<file path="src/rtl/wave_capture.sv">
// rtl/wave_capture.sv - triggered single-frame ADC capture into a sample RAM
module wave_capture #(
    parameter int DEPTH   = 1080,
    parameter int HOLDOFF = 4_999_500
) (
    input  logic        clk_50M,
    input  logic        rst_n,
    input  logic        oscen,
    input  logic        sample_en,
    input  logic [7:0]  ad_data_in,
    input  logic [7:0]  trig_level,
    input  logic [1:0]  trig_mode,
    output logic        wr_en,
    output logic [10:0] wr_addr,
    output logic [7:0]  wr_data,
    output logic        busy,
    output logic        frame_done
);
    localparam int          HW        = (HOLDOFF > 1) ? $clog2(HOLDOFF) : 1;
    localparam logic [10:0] LAST_ADDR = 11'(DEPTH - 1);
    localparam logic [HW-1:0] HOLD_LAST = HW'(HOLDOFF - 1);

    typedef enum logic [1:0] {IDLE, ARM, FILL, HOLD} state_t;

    state_t        state, state_nxt;
    logic [10:0]   count, count_nxt;
    logic [HW-1:0] hold_cnt, hold_nxt;
    logic [7:0]    prev, prev_nxt;
    logic          prev_valid, prev_valid_nxt;
    logic          wr_en_nxt, frame_done_nxt;
    logic [10:0]   wr_addr_nxt;
    logic [7:0]    wr_data_nxt;
    logic          trig_hit;

    // Edge modes need a previous sample from this arming; modes 00/11 fire on any sample.
    always_comb begin
        case (trig_mode)
            2'b01:   trig_hit = prev_valid && (prev < trig_level) && (ad_data_in >= trig_level);
            2'b10:   trig_hit = prev_valid && (prev > trig_level) && (ad_data_in <= trig_level);
            default: trig_hit = 1'b1;
        endcase
    end

    always_ff @(posedge clk_50M or negedge rst_n) begin
        if (!rst_n) begin
            state      <= IDLE;
            count      <= '0;
            hold_cnt   <= '0;
            prev       <= '0;
            prev_valid <= 1'b0;
            wr_en      <= 1'b0;
            wr_addr    <= '0;
            wr_data    <= '0;
            frame_done <= 1'b0;
        end else begin
            state      <= state_nxt;
            count      <= count_nxt;
            hold_cnt   <= hold_nxt;
            prev       <= prev_nxt;
            prev_valid <= prev_valid_nxt;
            wr_en      <= wr_en_nxt;
            wr_addr    <= wr_addr_nxt;
            wr_data    <= wr_data_nxt;
            frame_done <= frame_done_nxt;
        end
    end

    always_comb begin
        state_nxt      = state;
        count_nxt      = count;
        hold_nxt       = hold_cnt;
        prev_nxt       = prev;
        prev_valid_nxt = prev_valid;
        wr_en_nxt      = 1'b0;
        wr_addr_nxt    = wr_addr;
        wr_data_nxt    = wr_data;
        frame_done_nxt = 1'b0;
        if (!oscen) begin
            state_nxt      = IDLE;
            count_nxt      = '0;
            hold_nxt       = '0;
            prev_valid_nxt = 1'b0;
        end else begin
            case (state)
                IDLE: begin
                    state_nxt      = ARM;
                    prev_valid_nxt = 1'b0;
                end
                ARM: if (sample_en) begin
                    prev_nxt       = ad_data_in;
                    prev_valid_nxt = 1'b1;
                    if (trig_hit) begin
                        wr_en_nxt   = 1'b1;
                        wr_addr_nxt = '0;
                        wr_data_nxt = ad_data_in;
                        count_nxt   = 11'd1;
                        state_nxt   = FILL;
                    end
                end
                FILL: if (sample_en) begin
                    wr_en_nxt   = 1'b1;
                    wr_addr_nxt = count;
                    wr_data_nxt = ad_data_in;
                    if (count == LAST_ADDR) begin
                        frame_done_nxt = 1'b1;
                        count_nxt      = '0;
                        hold_nxt       = '0;
                        state_nxt      = HOLD;
                    end else begin
                        count_nxt = count + 11'd1;
                    end
                end
                HOLD: begin
                    if (hold_cnt == HOLD_LAST) begin
                        hold_nxt       = '0;
                        prev_valid_nxt = 1'b0;
                        state_nxt      = ARM;
                    end else begin
                        hold_nxt = hold_cnt + 1'b1;
                    end
                end
                default: state_nxt = IDLE;
            endcase
        end
    end

    assign busy = (state != IDLE);

endmodule

</file>
<file path="config.mk">
export PLATFORM = ihp-sg13g2
export DESIGN_NAME = wave_capture
export DESIGN_NICKNAME = d
export VERILOG_FILES = /design/src/rtl/wave_capture.sv
export SDC_FILE = /design/constraint.sdc
export NUM_CORES = 1
export LEC_CHECK = 0
export BUFFER_PORTS_ARGS = -buffer_cell sg13g2_buf_2
export CAP_MARGIN = 20
export CORE_UTILIZATION = 52
export DETAILED_ROUTE_END_ITERATION = 7
export GPL_ROUTABILITY_DRIVEN = 0
export PLACE_DENSITY = 0.79
export SLEW_MARGIN = 15
export SYNTH_ARGS = -nofsm -noshare
export SYNTH_HDL_FRONTEND = slang
export SYNTH_SLANG_ARGS = --single-unit
</file>
<file path="constraint.sdc">
create_clock -name clk_50M -period 2.1 [get_ports clk_50M]
set_input_delay 0.42 -clock clk_50M [delete_from_list [all_inputs] [get_ports clk_50M]]
set_output_delay 0.42 -clock clk_50M [all_outputs]
set_load 0.01 [all_outputs]
</file>
<file path="ihp-sg13g2_excerpts/config.mk">
# Some lines of ihp-sg13g2/config.mk
# A value set with ?= is a default, which the design's own settings replace.
export DONT_USE_CELLS += \
sg13g2_lgcp_1 \
sg13g2_sighold \
sg13g2_slgcp_1 \
sg13g2_dfrbp_2
export CORE_MARGIN ?= 17.5
export PLACE_DENSITY ?= 0.65
export MIN_ROUTING_LAYER    ?= Metal2
export MAX_ROUTING_LAYER    ?= Metal5
</file>
<file path="ihp-sg13g2_excerpts/tech.lef">
# Some lines of ihp-sg13g2/lef/sg13g2_tech.lef
LAYER Metal2
  TYPE ROUTING ;
  DIRECTION VERTICAL ;
  PITCH 0.48 ;
  WIDTH 0.20 ;
END Metal2
LAYER Metal3
  TYPE ROUTING ;
  DIRECTION HORIZONTAL ;
  PITCH 0.42 ;
  WIDTH 0.20 ;
END Metal3
LAYER Metal4
  TYPE ROUTING ;
  DIRECTION VERTICAL ;
  PITCH 0.48 ;
  WIDTH 0.20 ;
END Metal4
LAYER Metal5
  TYPE ROUTING ;
  DIRECTION HORIZONTAL ;
  PITCH 0.42 ;
  WIDTH 0.20 ;
END Metal5
# Some lines of ihp-sg13g2/lef/sg13g2_stdcell.lef
SITE CoreSite
  CLASS CORE ;
  SIZE 0.48 BY 3.78 ;
END CoreSite
</file>
<file path="ihp-sg13g2_excerpts/setRC.tcl">
# Some lines of ihp-sg13g2/setRC.tcl
# kohm/um and pF/um, for estimates until the routed wires are extracted.
set_layer_rc -layer Metal2 -resistance 2.53519E-03 -capacitance 1.69121E-04
set_layer_rc -layer Metal3 -resistance 1.54329E-03 -capacitance 1.82832E-04
set_layer_rc -layer Metal4 -resistance 6.31424E-04 -capacitance 1.66454E-04
set_layer_rc -layer Metal5 -resistance 6.84051E-04 -capacitance 8.57431E-05
set_wire_rc -signal -resistance 2.07259E-03 -capacitance 1.73072E-04
set_wire_rc -clock -resistance 2.48603E-03 -capacitance 1.44812E-04
</file>
<file path="ihp-sg13g2_excerpts/cells.lib">
/* Excerpt of the cell library that the flow read, with its values unchanged. It holds, for a
   selection of cell families, the type with the most total area after synthesis (run 1). Some cells
   of the worst setup path after synthesis (run 1) are included. Some of that path's arcs have their
   delay table, with only the index points near the path's slews and loads. Of an arc's conditions,
   only those that set its delay on the path are kept. Everything else is left out. */
/* ihp-sg13g2/lib/sg13g2_stdcell_typ_1p20V_25C.lib */
library (sg13g2_stdcell_typ_1p20V_25C) {
  delay_model : table_lookup;
  capacitive_load_unit (1,pf);
  leakage_power_unit : "1pW";
  time_unit : "1ns";
  voltage_unit : "1V";
  nom_temperature : 25;
  nom_voltage : 1.2;
  operating_conditions (sg13g2_stdcell_typ_1p20V_25C) {
    process : 1;
    temperature : 25;
    voltage : 1.2;
  }
  lu_table_template (TIMING_DELAY_7x7ds1) {
    variable_1 : input_net_transition;
    variable_2 : total_output_net_capacitance;
  }
  cell (sg13g2_a21o_1) {
    area : 12.7008;
    pin (X) {
      direction : "output";
      function : "((A1*A2)+B1)";
      timing () {
        related_pin : "B1";
        timing_sense : positive_unate;
        timing_type : combinational;
        when : "(A1 * !A2)";
        cell_fall (TIMING_DELAY_7x7ds1) {
          index_1 ("0.0186, 0.0966, 0.174");
          index_2 ("0.001, 0.0234, 0.039");
          values ( \
            "0.0901402, 0.154753, 0.190701", \
            "0.12255, 0.187535, 0.223801", \
            "0.146158, 0.212662, 0.249121" \
          );
        }
      }
    }
    pin (A1) {
      direction : "input";
      capacitance : 0.00271758;
      rise_capacitance : 0.00270998;
      fall_capacitance : 0.00272519;
    }
    pin (A2) {
      direction : "input";
      capacitance : 0.00280734;
      rise_capacitance : 0.00285139;
      fall_capacitance : 0.00276328;
    }
    pin (B1) {
      direction : "input";
      capacitance : 0.00263163;
      rise_capacitance : 0.00269596;
      fall_capacitance : 0.00256731;
    }
  }
  cell (sg13g2_buf_8) {
    area : 23.5872;
    pin (X) {
      direction : "output";
      function : "A";
      timing () {
        related_pin : "A";
        timing_sense : positive_unate;
        timing_type : combinational;
        cell_rise (TIMING_DELAY_7x7ds1) {
          index_1 ("0.0966, 0.174");
          index_2 ("0.001, 0.1872");
          values ( \
            "0.0936785, 0.167695", \
            "0.118276, 0.194256" \
          );
        }
      }
    }
    pin (A) {
      direction : "input";
      capacitance : 0.00856578;
      rise_capacitance : 0.00870885;
      fall_capacitance : 0.00842272;
    }
  }
  cell (sg13g2_dfrbpq_1) {
    area : 48.9888;
    cell_leakage_power : 510.516;
    pin (Q) {
      direction : "output";
      function : "IQ";
    }
    pin (CLK) {
      direction : "input";
      capacitance : 0.00276968;
      rise_capacitance : 0.00296935;
      fall_capacitance : 0.00253673;
    }
    pin (D) {
      direction : "input";
      capacitance : 0.00141962;
      rise_capacitance : 0.00140953;
      fall_capacitance : 0.00142972;
    }
    pin (RESET_B) {
      direction : "input";
      capacitance : 0.00508666;
      rise_capacitance : 0.00509659;
      fall_capacitance : 0.00507838;
    }
    ff (IQ,IQN) {
      clear : "RESET_B'";
      clocked_on : "CLK";
      next_state : "D";
    }
  }
  cell (sg13g2_inv_1) {
    area : 5.4432;
    pin (Y) {
      direction : "output";
      function : "!(A)";
      timing () {
        related_pin : "A";
        timing_sense : negative_unate;
        timing_type : combinational;
        cell_fall (TIMING_DELAY_7x7ds1) {
          index_1 ("0.0966, 0.174");
          index_2 ("0.001, 0.0234");
          values ( \
            "0.0396842, 0.11785", \
            "0.0504068, 0.151895" \
          );
        }
      }
    }
    pin (A) {
      direction : "input";
      capacitance : 0.00286745;
      rise_capacitance : 0.0029192;
      fall_capacitance : 0.00281571;
    }
  }
  cell (sg13g2_mux2_1) {
    area : 18.144;
    cell_leakage_power : 246.339;
    pin (X) {
      direction : "output";
      function : "(!S*A0)+(S*A1)";
    }
    pin (A0) {
      direction : "input";
      capacitance : 0.00278055;
      rise_capacitance : 0.00282301;
      fall_capacitance : 0.00273808;
    }
    pin (A1) {
      direction : "input";
      capacitance : 0.00288461;
      rise_capacitance : 0.0029269;
      fall_capacitance : 0.00284232;
    }
    pin (S) {
      direction : "input";
      capacitance : 0.00505031;
      rise_capacitance : 0.00509659;
      fall_capacitance : 0.00500403;
    }
  }
  cell (sg13g2_nand2_1) {
    area : 7.2576;
    cell_leakage_power : 81.2456;
    pin (Y) {
      direction : "output";
      function : "!(A*B)";
    }
    pin (A) {
      direction : "input";
      capacitance : 0.00288593;
      rise_capacitance : 0.00292764;
      fall_capacitance : 0.00284422;
    }
    pin (B) {
      direction : "input";
      capacitance : 0.00297812;
      rise_capacitance : 0.00309603;
      fall_capacitance : 0.0028602;
    }
  }
  cell (sg13g2_nor3_1) {
    area : 9.072;
    pin (Y) {
      direction : "output";
      function : "!(A+B+C)";
      timing () {
        related_pin : "B";
        timing_sense : negative_unate;
        timing_type : combinational;
        cell_fall (TIMING_DELAY_7x7ds1) {
          index_1 ("0.174, 0.3294");
          index_2 ("0.001, 0.0234, 0.039");
          values ( \
            "0.071386, 0.158705, 0.200644", \
            "0.0924749, 0.211859, 0.265388" \
          );
        }
      }
    }
    pin (A) {
      direction : "input";
      capacitance : 0.00301098;
      rise_capacitance : 0.00297013;
      fall_capacitance : 0.00305182;
    }
    pin (B) {
      direction : "input";
      capacitance : 0.00302226;
      rise_capacitance : 0.00301265;
      fall_capacitance : 0.00303188;
    }
    pin (C) {
      direction : "input";
      capacitance : 0.00289876;
      rise_capacitance : 0.00297618;
      fall_capacitance : 0.00282134;
    }
  }
  cell (sg13g2_o21ai_1) {
    area : 9.072;
    cell_leakage_power : 126.64;
    pin (Y) {
      direction : "output";
      function : "!((A1+A2)*B1)";
    }
    pin (A1) {
      direction : "input";
      capacitance : 0.00337155;
      rise_capacitance : 0.00346418;
      fall_capacitance : 0.00327892;
    }
    pin (A2) {
      direction : "input";
      capacitance : 0.0033406;
      rise_capacitance : 0.00352754;
      fall_capacitance : 0.00315366;
    }
    pin (B1) {
      direction : "input";
      capacitance : 0.00320963;
      rise_capacitance : 0.00329962;
      fall_capacitance : 0.00311964;
    }
  }
}
</file>
-- After elaboration in Yosys (flattened, before gate mapping)
Index checks and enable logic that the tools add are counted.
- logic and storage cells: 86
- bits in registers: 66
- output and inout port bits: 22
- input port bits: 22
- eq/ne operators: 18
- $lt $le $gt $ge: 4
- reduce and logical (&&, ||, !) cells: 13
- mux-type cells: 40
- add/subtract/negate cells: 2
- operator list (operator ; count):
    23-bit 2-to-1 mux ; 4
    11-bit 2-to-1 mux ; 8
    23-bit one-hot mux with 2 select lines ; 1
    11-bit one-hot mux with 2 select lines ; 2
    8-bit 2-to-1 mux ; 3
    23-bit by 1-bit adder with 23-bit output, second input constant ; 1
    23-bit equality test, second input constant ; 1
    8-bit one-hot mux with 2 select lines ; 1
    3-bit inequality test, second input constant ; 5
    2-bit 2-to-1 mux ; 6
    11-bit by 1-bit adder with 11-bit output, second input constant ; 1
    11-bit equality test, second input constant ; 1
    1-bit 2-to-1 mux ; 11
    5-bit AND reduction ; 2
    3-bit AND reduction ; 3
    8-bit >= comparator ; 1
    8-bit greater-than comparator ; 1
    8-bit <= comparator ; 1
    8-bit < comparator ; 1
    2-bit one-hot mux with 4 select lines ; 1
    2-bit equality test, second input constant ; 3
    2-bit inequality test, second input constant ; 3
    3-bit by 1-bit inequality test with 1-bit output, second input constant ; 2
    2-bit by 1-bit equality test with 1-bit output, second input constant ; 2
    7 further kinds ; 12

-- Logic depth before layout (Yosys ltp)
Gate-level depths: netlist (run 1).
- word-level depth: 8
- mapped depth: 11
- mapped depth without buffers: 8

-- Least setup slack after synthesis (run 1)
OpenSTA, ideal clock, no wires.
- kind: input to register
- from: input port trig_level[6]
- to: register wr_data[0]
- buffers on the path: 1
- path slack: 0.489 ns
- data required time: 1.978 ns
- setup time: 0.122 ns
- arrival time: 1.489 ns
- stages: 9
- path through: xor2_1 nor4_2 inv_1 a21o_1 a221oi_1 nor3_1 nor3_2 buf_8 mux2_1
- longest elaborated chain between the ends: 6
- elaborated cells between the ends (all ways): 11
- classes of those cells: 4 x order compare; 1 x eq/ne; 1 x mux; 5 x reduce/logical
- RTL lines (item ; line ; RTL):
    start, declared ; 11 ; input logic [7:0] trig_level,
    8-bit greater-than comparator / 8-bit < comparator (equally long branches) ; 39, 38 ;
    1-bit logical AND, on equally long branches (2 in a row) ; 39, 38 ;
    1-bit one-hot mux with 2 select lines * ; 37 ; case (trig_mode)
    2-bit inequality test (no line) * ; -- ;
    5-bit AND reduction (no line) * ; -- ;
    end signal, assigned ; 63 ; wr_data <= wr_data_nxt;
    end, declared ; 15 ; output logic [7:0] wr_data,
Mark *: on every way between the ends. The rest lies on a longest branch, timed or not.
A chain may end at the register's enable or synchronous reset.

-- Worst setup path after layout (run 1)
- from: register hold_cnt[2]
- to: register hold_cnt[17]
- longest elaborated chain between the ends: 4
- elaborated cells between the ends (all ways): 5
- classes of those cells: 1 x add/sub; 1 x eq/ne; 3 x mux
- RTL lines (item ; line ; RTL):
    start, declared ; 27 ; logic [HW-1:0] hold_cnt, hold_nxt;
    start signal, assigned ; 58 ; hold_cnt <= hold_nxt;
    23-bit by 1-bit adder with 23-bit output / 23-bit equality test (equally long branches) ; 119, 114 ;
    23-bit 2-to-1 mux * ; 114 ; if (hold_cnt == HOLD_LAST) begin
    23-bit one-hot mux with 2 select lines * ; 84 ; case (state)
    23-bit 2-to-1 mux * ; 78 ; if (!oscen) begin
Marked as above.

-- The excerpt's cells in the synthesized netlist (run 1)
- instances and area (cell ; count ; area of all instances (um^2)):
    dfrbpq_1 ; 66 ; 3233.3
    o21ai_1 ; 46 ; 417.3
    mux2_1 ; 15 ; 272.2
    nand2_1 ; 35 ; 254.0
    inv_1 ; 35 ; 190.5
    buf_8 ; 6 ; 141.5
    a21o_1 ; 6 ; 76.2
    nor3_1 ; 8 ; 72.6
    other types (29) ; 203 ; 2135.5
    total ; 420 ; 6793.1

-- Worst setup path after synthesis (run 1), arc by arc
OpenSTA, ideal clock, no wires.
- kind: input to register
- input arrival: 0.4200 ns
- arcs (cell ; arc ; edge in and out ; input slew (ns) ; fanout ; load capacitance (pF) ; cell delay (ns)):
    xor2_1 ; A->X ; fall->fall ; 0.0000 ; 1 ; 0.0058 ; 0.0940
    nor4_2 ; A->Y ; fall->rise ; 0.0615 ; 2 ; 0.0058 ; 0.1542
    inv_1 ; A->Y ; rise->fall ; 0.1141 ; 2 ; 0.0054 ; 0.0584
    a21o_1 ; B1->X ; fall->fall ; 0.0404 ; 1 ; 0.0030 ; 0.1050
    a221oi_1 ; A1->Y ; fall->rise ; 0.0278 ; 3 ; 0.0085 ; 0.1772
    nor3_1 ; B->Y ; rise->fall ; 0.1743 ; 1 ; 0.0058 ; 0.0900
    nor3_2 ; B->Y ; fall->rise ; 0.0592 ; 2 ; 0.0114 ; 0.1244
    buf_8 ; A->X ; rise->rise ; 0.1100 ; 10 ; 0.0478 ; 0.1166
    mux2_1 ; S->X ; rise->fall ; 0.0407 ; 1 ; 0.0014 ; 0.1493
- arrival time: 1.4890 ns
- data required time: 1.9782 ns
- path slack: 0.4891 ns

==> reports/metrics.csv, run 1 <==
stage,metric,value,unit
critical_path,rrSetupSlack,0.44,ns
synth,netlist_instances,420,
route,vias_per_cell,6.19,
outcome,status,"complete, but fails checks",
route,antenna_left,0,
grt,overflow,0,
timing,setup_violations,0,
clock_network,cts.sinks,66,
clock_network,cts_buffers,17,
synth,ys_types,37,
critical_path,crit_arrival,1.87,ns
clock_network,post-cts-setup-buffer-count,0,
die,core_area,0.0125,mm²
cells_and_area,nets,510,
route,drt_iter0_drc,193,
hold_path,hp-class,input pin to flip-flop,
grt,gr-usage-all-layers,0.0748,
clock_network,clk_pin_slew_worst_paths,0.03,ns
synth,ys_seq_elements,66,
cells_and_area,final_cell_mix,"66 x dfrbpq_1, 49 x inv_1, 46 x o21ai_1",
critical_path,setup.worst_path.end_class,flip-flop,
placed_design,dpl.hpwl,8540,µm
clock_network,clk_latency,0.33,ns
critical_path,cp-start-kind,flip-flop,
synth,seq_area_frac_synth,0.476,
die,num_rows,29,
route,drt_first_pass_iters,4,
route,wirelength,11300,µm
timing,tightestPinTransition,0.314,ns
timing,rsz0062_at_grt,false,
clock_network,holdBufCountCts,0,
timing,period_share,0.792,
die,die_w,149,µm
critical_path,path_max_fanout,8,
cells_and_area,final_common_cell,dfrbpq_1,
synth,syn_area_per_cell,16.2,µm²
timing,fanout_violations,1,
timing,skew,0.00367,ns
die,fp.dieH,149,µm
synth,ys_warn_count,1,
timing,finalCriticalPeriod,1.66,ns
placed_design,io_buffers,43,
grt,antenna_found_initial,0,
critical_path,worstSetupPathType,flip-flop to flip-flop,
critical_path,required,2.31,ns
job,maxCapViolations,0,
timing,fmax,0.601,GHz
timing,drv_slew,0,
clock_network,cts_resized,0,
route,post_drt_wl_per_cell,22.7,µm
grt,grt_pass1_wl,19000,µm
grt,grt_pass1_vias,3191,
power,ir_drop,0.00423,V
route,drc,0,
clock_network,cts_tree,done,
synth,synth_area,0.00679,mm²
cells_and_area,area_delta_synth_final,11.6,%
die,start_util,0.545,
timing,slew_headroom,0.875,
die,tap_cells,0,
clock_network,htreeDepth,4,
power,p_per_area,423,mW/mm²
power,p_leak,343,nW
clock_network,ctsLongestPathBuffers,2,
outcome,violations,fanout limit,
route,num_vias,3094,
cells_and_area,drive_gt1_frac,0.158,
cells_and_area,diodes,0,
timing,hold_viol_final,0,
timing,setup_tns,0,ns
synth,synth_nets,442,
cells_and_area,post-route-util,0.608,
die,io_pins,44,
cells_and_area,fillerInstances,660,
grt,grt_max_degree,17,
clock_network,cts_root_buffer,buf_4,
die,die-area,0.0223,mm²
==> synthesized netlist by cell type, drive strengths merged <==
cell / count / area, µm²
and3: 4 / 50.8
a22oi: 1 / 10.8
a221oi: 4 / 58.1
nor2b: 11 / 107
xor2: 14 / 203
nand2b: 17 / 154
a21oi: 14 / 138
buf: 19 / 256
and4: 6 / 88.9
dfrbpq: 66 / 3230
inv: 35 / 191
or3: 2 / 25.4
and2: 10 / 94.3
a21o: 6 / 76.2
o21ai: 46 / 417
nand3b: 3 / 38.1
nor2: 37 / 283
or4: 1 / 14.5
nor3: 11 / 122
mux2: 15 / 272
nor4: 8 / 120
nand2: 36 / 265
or2: 5 / 45.4
nand3: 24 / 218
nand4: 14 / 152
xnor2: 11 / 160
==> worst paths after layout <==
check | from | to | cells past startpoint
hold / removal | ad_data_in[7] | prev[7] | 3
min in group asynchronous | rst_n | prev[1] | 1
setup / recovery | hold_cnt[2] | hold_cnt[17] | 8
max in group asynchronous | rst_n | hold_cnt[1] | 3
hold reg to reg | wr_addr[3] | wr_addr[3] | 2
setup reg to reg | hold_cnt[2] | hold_cnt[17] | 8
==> layer usage <==
metal,global-route usage,routed length (µm),vias to the layer above
Metal1,-,-,1625
Metal2,0.186,5900,1391
Metal3,0.120,5180,72
Metal4,0,247,6
Metal5,0,20,-
==> report_power, final <==
group | switching (mW) | internal [mW] | total, mW
Clock | 0.369 | 0.593 | 0.963
Sequential | 0.0509 | 1.86 | 1.91
Combinational | 0.168 | 0.164 | 0.331
Total | 0.588 | 2.61 | 3.20
==> cell families (layout without fill, tap and decap cells) <==
kind of cell	count (synthesis)	after routing	synth area share
multiplexers	15	15	0.0401
buffers and inverters	54	134	0.0657
XOR/XNOR	25	25	0.0534
AND/OR/NAND/NOR	189	189	0.262
AO/OA/AOI/OAI	71	71	0.103
flip-flops	66	66	0.476
==> worst max-delay path, stage by stage (launching register included) <==
cell,delay (ns)
dfrbpq_1,0.24
and4_2,0.22
and4_1,0.19
and2_2,0.14
nand2_2,0.06
a21oi_2,0.17
and2_2,0.17
nand4_1,0.17
mux2_1,0.18
==> layout make-up <==
cell class | count | area [µm²] | share of cell area
sequential | 66 | 3230 | 0.427
inverter | 35 | 191 | 0.0251
multi-input combinational | 300 | 3110 | 0.411
clock inverter | 14 | 76.2 | 0.0101
clock buffer | 17 | 392 | 0.0517
timing repair buffer | 68 | 573 | 0.0757
==> stage by stage <==
step / power (mW) / std cells / setup slack (ns) / area [µm²] / hold WS [ns]
2_1_floorplan: 2.12 / 420 / 0.489 / 6790 / 0.271
3_3_place_gp: 2.25 / 469 / 0.187 / 7110 / 0.288
3_5_place_dp: 2.26 / 469 / 0.141 / 7110 / 0.289
4_1_cts: 3.23 / 500 / 0.457 / 7580 / 0.277
5_1_grt: 3.33 / 500 / 0.296 / 7580 / 0.277
6_report: 3.20 / 500 / 0.437 / 7580 / 0.292
==> registers in the layout, summed over array words and instances (netlist names) <==
name and count:
state 2, wr_en 1, hold_cnt 23, prev_valid 1
frame_done 1, count 11, wr_data 8, prev 8
wr_addr 11
No activity file was read; power rests on OpenSTA's default activity.
==> run 2, diff against run 1 <==
Settings changed: ABC_AREA set to 1.
Clock period 2.1 ns to 1.55 ns, I/O delays scaled along.
==> reports/metrics.csv, run 2 <==
stage,metric,value,unit,change
critical_path,r2r-end,hold_cnt[5],,
synth,ys.flop_type,dfrbpq_1,,
clock_network,cts_root_buffer,buf_4,,
placed_design,io_buffers,43,,unchanged
cells_and_area,final_common_cell,nand2_1,,
cells_and_area,top_regs,"hold_cnt (23), count (11), wr_addr (11)",,
die,start_util,0.537,,-0.00811
die,num_rows,29,,unchanged
cells_and_area,drive_gt1_frac,0.205,,+0.0466
route,vias_per_cell,5.77,,-6.8%
timing,fanout_violations,1,,unchanged
route,post_drt_wl_per_cell,20.2,µm,-11%
grt,antenna_found_initial,0,,unchanged
die,die_w,147,µm,-1.2%
power,p_comb_frac,0.210,,+0.107
critical_path,rrSetupSlack,0.05,ns,-0.39 ns
power,clockPowerShare,0.250,,-0.051
critical_path,path_max_fanout,6,,-2
cells_and_area,diodes,0,,unchanged
timing,skew,0.00503,ns,+0.00136 ns
die,fp.dieH,147,µm,-1.2%
die,core_area,0.0123,mm²,-1.7%
power,p_per_area,656,mW/mm²,+55%
power,p_sw,1.27,mW,+120%
timing,finalCriticalPeriod,1.50,ns,-0.158 ns
route,drc,0,,unchanged
cells_and_area,area_delta_synth_final,21.0,%,
die,tap_cells,0,,unchanged
power,swShare,0.242,,+0.0588
power,p_seq_frac,0.540,,-0.056
cells_and_area,nets,616,,+21%
critical_path,setup.worst_path.end_class,flip-flop,,
synth,yosys.area.top_type,dfrbpq_1,,
cells_and_area,fin_cells,606,,+21%
timing,setup_violations,0,,unchanged
clock_network,cts.sinks,66,,unchanged
clock_network,holdBufCountCts,0,,unchanged
clock_network,htreeDepth,4,,unchanged
outcome,status,"complete, but fails checks",,
timing,worst_slack,0.0457,ns,-0.392 ns
die,die-area,0.0218,mm²,-2.4%
cells_and_area,final-seq-area,0.00325,mm²,+0.39%
cells_and_area,largest_reg_flops,23,,unchanged
synth,ys_seq_elements,66,,unchanged
route,antenna_left,0,,unchanged
job,maxCapViolations,0,,unchanged
critical_path,r2r_start,count[2],,
clock_network,clk_latency,0.33,ns,about the same
route,num_vias,3494,,+13%
cells_and_area,regMostFlops,hold_cnt,,
synth,netlist_instances,478,,+14%
timing,drv_slew,0,,unchanged
die,io_pins,44,,unchanged
cells_and_area,fillerInstances,637,,-3.5%
placed_design,pre_cts_ws,-0.0923,ns,-0.233 ns
hold_path,hold-path-cell-count,3,,unchanged
hold_path,holdPathEnd,wr_data[5],,
synth,synth_nets,500,,+13%
hold_path,hold_path_startpoint,ad_data_in[5],,
timing,hold_viol_final,0,,unchanged
clock_network,cts_buffers,17,,unchanged
placed_design,dp_cells,559,,+19%
timing,tightestPinTransition,0.279,ns,-0.0352 ns
route,wirelength,12200,µm,+8.0%
power,ir_drop,0.00782,V,+85%
timing,hold_slack,0.168,ns,-0.125 ns
grt,grt_pass1_vias,3392,,+6.3%
outcome,violations,fanout limit,,
grt,grt_max_degree,17,,unchanged
synth,synth_top_cell_area_share,0.491,,+0.0155
clock_network,ctsLongestPathBuffers,2,,unchanged
hold_path,hp-class,input pin to flip-flop,,
cells_and_area,final_cell_mix,"117 x nand2_1, 71 x inv_1, 59 x dfrbpq_1",,
timing,fmax,0.665,GHz,+11%
timing,rsz0062_at_grt,true,,
critical_path,required,1.76,ns,-0.55 ns
critical_path,worstSetupPathType,flip-flop to flip-flop,,
critical_path,crit_arrival,1.71,ns,-0.16 ns
route,drt_first_pass_iters,5,,+1
synth,ys_warn_count,1,,unchanged
grt,overflow,0,,unchanged
synth,synth.most_common_cell,nand2_1,,
synth,seq_area_frac_synth,0.491,,+0.0155
clock_network,cts_tree,done,,
critical_path,cp-start-kind,flip-flop,,
timing,slew_headroom,0.889,,+0.0140
timing,period_share,0.971,,+0.179
route,drt_iter0_drc,239,,+24%
synth,syn_area_per_cell,13.8,µm²,-15%
grt,gr-usage-all-layers,0.0785,,+0.00367
power,p_leak,310,nW,-9.5%
cells_and_area,multi_input_area,0.00298,mm²,-4.4%
clock_network,clk_pin_slew_worst_paths,0.03,ns,about the same
synth,synth_area,0.00658,mm²,-3.2%
power,power.internal,3.96,mW,+51%
placed_design,dpl.hpwl,9390,µm,+9.9%
grt,grt_pass1_wl,19600,µm,+3.1%
critical_path,reg2reg_depth,12,,+4
synth,ys_types,28,,-24%
synth,synth.cells.most_frequent,"124 x nand2_1, 66 x dfrbpq_1, 61 x inv_1",,
synth,synthTopCellsByArea,"dfrbpq_1 49%, nand2_1 14%, nor2_1 6.0%",,
run 2: final cells by class:
type	instances	share of cell area
clock buffers	17	0.0492
clock inverters	14	0.00957
inverters	64	0.0458
multi-input cells	339	0.374
flip-flops and latches	66	0.408
repair buffers	106	0.114
run 2: cell families after synthesis:
kind of cell | Yosys count | synth area share
AND/OR/NAND/NOR | 288 | 0.362
buffers and inverters | 73 | 0.0678
flip-flops | 66 | 0.491
AO/OA/AOI/OAI | 44 | 0.0626
XOR/XNOR | 6 | 0.0132
multiplexers | 1 | 0.00276
run 2: worst max-delay path: stages, from the launching register on:
cell and delay, ns:
dfrbpq_2 0.19, nand3_1 0.17, inv_2 0.06, nand3b_1 0.15
nand2_2 0.06, nand3_1 0.12, buf_8 0.12, nor2_2 0.08
nand2_2 0.08, nor3_2 0.13, and2_1 0.13, nor2_1 0.04
nor2_1 0.05
run 2: stage by stage:
stage               instance area, µm²  power (mW)  utilization  TNS (ns)
floorplan                         6580        3.44            -         0
global placement                  7250        3.80        0.591    -0.103
detailed placement                7250        3.84        0.591     -1.97
CTS                               7720        5.16        0.630         0
global route                      7960        5.48        0.649    -0.363
finish                            7960        5.23        0.649         0
run 2: worst max path at each step:
stage / end / from / slack [ns]
after floorplan: count[7] / trig_level[7] / 0.18
after global placement: wr_data[3] / trig_level[6] / -0.03
after detailed placement: wr_data[3] / trig_level[6] / -0.09
after CTS: hold_cnt[16] / count[10] / 0.02
after global routing: hold_cnt[5] / count[2] / -0.07
final: hold_cnt[5] / count[2] / 0.05
run 2: routing by layer:
layer / routed length [µm] / vias to the layer above / global-route usage / share of wire
Metal3: 5060 / 137 / 0.115 / 0.41
Metal4: 666 / 0 / 0.00212 / 0.054
Metal1: - / 1830 / - / -
Metal2: 6520 / 1527 / 0.208 / 0.53
Metal5: 0 / - / 0 / 0
run 2: power groups by stage:
| stage | clock network [mW] | registers [mW] | logic, mW |
|---|---|---|---|
| 6_report | 1.31 | 2.82 | 1.10 |
| 5_1_grt | 1.41 | 2.84 | 1.23 |
| 4_1_cts | 1.33 | 2.81 | 1.02 |
| 3_5_place_dp | 0 | 2.83 | 1.01 |
| 3_3_place_gp | 0 | 2.82 | 0.976 |
| 2_1_floorplan | 0 | 2.83 | 0.602 |
run 2: repair_timing:
item	CTS	global route
setup buffers	0	16
resized for setup	0	36
endpoints found under the hold margin	0	0
endpoints found under the setup margin	0	50
==> run 3, diff against run 2 <==
Settings changed: PLACE_DENSITY 0.79 to 0.73, SLEW_MARGIN 15 to 20.
==> reports/metrics.csv, run 3 (same netlist as run 2, synthesis figures left out) <==
stage,metric,value,unit,change
clock_network,cts_tree,done,,
route,wirelength,11400,µm,-6.8%
timing,period_share,0.958,,-0.0125
timing,rsz0062_at_grt,true,,
power,power.internal,3.92,mW,-0.94%
power,p_seq_frac,0.547,,+0.007
timing,finalCriticalPeriod,1.48,ns,-0.0194 ns
timing,tightestPinTransition,0.373,ns,+0.0943 ns
clock_network,ctsLongestPathBuffers,2,,unchanged
clock_network,clk_latency,0.33,ns,about the same
critical_path,required,1.76,ns,about the same
clock_network,htreeDepth,4,,unchanged
grt,antenna_found_initial,0,,unchanged
cells_and_area,final_common_cell,nand2_1,,
clock_network,clk_pin_slew_worst_paths,0.03,ns,about the same
critical_path,crit_top_cell,nand2_2,,
route,vias_per_cell,5.54,,-4.0%
timing,hold_viol_final,0,,unchanged
critical_path,reg2reg_depth,11,,-1
outcome,violations,fanout limit,,
die,die_w,147,µm,unchanged
grt,grt_pass1_vias,3325,,-2.0%
clock_network,cts_buffers,17,,unchanged
timing,setup_tns,0,ns,unchanged
timing,setup_violations,0,,unchanged
timing,slew_headroom,0.851,,-0.0376
power,clockPowerShare,0.253,,+0.003
die,io_pins,44,,unchanged
die,start_util,0.537,,unchanged
route,num_vias,3333,,-4.6%
grt,overflow,0,,unchanged
power,ir_drop,0.0174,V,+120%
cells_and_area,regMostFlops,hold_cnt,,
power,p_comb_frac,0.200,,-0.010
power,p_sw,1.22,mW,-3.9%
grt,metal3_usage,0.118,,+0.00276
clock_network,cts_root_buffer,buf_4,,
cells_and_area,nets,612,,-0.65%
cells_and_area,largest_reg_flops,23,,unchanged
critical_path,crit_chain,"inv_4, nor4_2, nand3b_1, nand2_2, nand3_1, buf_8, inv_8, nand2_2, nor3_2, nand4_1, a21oi_1",,
critical_path,path_max_fanout,6,,unchanged
job,maxCapViolations,0,,unchanged
grt,grt_pass1_wl,18800,µm,-4.1%
critical_path,crit_slowest_cell,dfrbpq_2,,
route,post_drt_wl_per_cell,19.0,µm,-6.2%
grt,grt_max_degree,17,,unchanged
grt,gr-usage-all-layers,0.0755,,-0.00300
grt,grt_util_metal2,0.193,,-0.0153
die,core_area,0.0123,mm²,unchanged
hold_path,hold-path-cell-count,3,,unchanged
grt,grt.busiest_layer,Metal2,,
critical_path,setup.worst_path.end_class,flip-flop,,
die,num_rows,29,,unchanged
outcome,status,"complete, but fails checks",,
cells_and_area,fin_cells,602,,-0.66%
power,p_leak,315,nW,+1.3%
cells_and_area,drive_gt1_frac,0.174,,-0.0302
timing,drv_slew,0,,unchanged
placed_design,dp_cells,563,,+0.72%
cells_and_area,diodes,0,,unchanged
hold_path,hp-class,input pin to flip-flop,,
cells_and_area,area_delta_synth_final,19.8,%,
cells_and_area,final_cell_mix,"124 x nand2_1, 72 x inv_1, 61 x dfrbpq_1",,
placed_design,io_buffers,43,,unchanged
critical_path,cp_slowest_stage_delay,0.20,ns,about the same
timing,fanout_violations,1,,unchanged
timing,skew,0.00342,ns,-0.00161 ns
grt,global_route.usage.metal4,0,,-0.00212
power,p_per_area,652,mW/mm²,-0.63%
route,drt_iter0_drc,205,,-14%
die,tap_cells,0,,unchanged
placed_design,dpl.hpwl,9010,µm,-4.0%
route,drt_first_pass_iters,4,,-1
clock_network,cts.sinks,66,,unchanged
route,drc,0,,unchanged
power,swShare,0.237,,-0.00550
critical_path,cp-start-kind,flip-flop,,
critical_path,crit_arrival,1.69,ns,-0.02 ns
critical_path,worstSetupPathType,flip-flop to flip-flop,,
cells_and_area,top_regs,"hold_cnt (23), count (11), wr_addr (11)",,
timing,fmax,0.673,GHz,+1.3%
die,fp.dieH,147,µm,unchanged
route,antenna_left,0,,unchanged
die,die-area,0.0218,mm²,unchanged
-- run 3: cell count changes in the layout (fill, tap and decap cells not counted), sizes merged --
cell and delta:
buf -4
-- run 3: path summary, 6_finish.rpt --
kind,from,to,slack [ns]
setup / recovery,count[10],hold_cnt[17],0.07
hold / removal,ad_data_in[6],wr_data[6],0.16
setup reg to reg,count[10],hold_cnt[17],0.07
hold reg to reg,hold_cnt[19],hold_cnt[19],0.29
max in group asynchronous,rst_n,wr_addr[6],0.90
min in group asynchronous,rst_n,count[4],0.20
-- run 3: per-stage QoR --
stage,instance area (µm²),hold WS [ns],power [mW],util,worst slack (ns)
after floorplan,6580,0.268,3.44,-,0.178
after CTS,7770,0.147,5.14,0.634,0.0105
after detailed placement,7310,0.282,3.84,0.596,-0.0297
final,7880,0.159,5.14,0.643,0.0651
after global placement,7310,0.282,3.81,0.596,0.0195
after global routing,7880,0.145,5.41,0.643,-0.0412
-- run 3: metal layers --
layer,part of all wire,wire [µm]
Metal5,0.0011,13
Metal4,0.024,277
Metal3,0.44,4970
Metal2,0.54,6150
-- run 3: critical path: cells and delay by family, from the launching register on --
| kind | cells | cell delay, ns |
|---|---|---|
| simple gates | 7 | 0.88 |
| flops | 1 | 0.20 |
| buf+inv | 3 | 0.19 |
| compound gates | 1 | 0.10 |
-- run 3: cell type report --
cell class / instances / area [µm²]
flip-flops and latches: 66 / 3240
clock buffers: 17 / 392
fillers: 648 / 4380
clock inverters: 14 / 76.2
inverters: 64 / 374
repair buffers: 102 / 875
multi-input cells: 339 / 2920
-- run 3: power by group through the flow --
stage / Combinational [mW] / Clock, mW / Sequential [mW]
4_1_cts: 1.01 / 1.33 / 2.81
3_5_place_dp: 1.00 / 0 / 2.83
5_1_grt: 1.16 / 1.41 / 2.83
2_1_floorplan: 0.602 / 0 / 2.83
6_report: 1.03 / 1.30 / 2.81
3_3_place_gp: 0.988 / 0 / 2.82
-- run 3: repair_timing --
| item | CTS | global route |
|---|---|---|
| hold buffers | 0 | 0 |
| hold endpoints to repair | 0 | 0 |
| resized for setup | 0 | 14 |
| setup buffers | 0 | 8 |
| setup endpoints to repair | 0 | 39 |
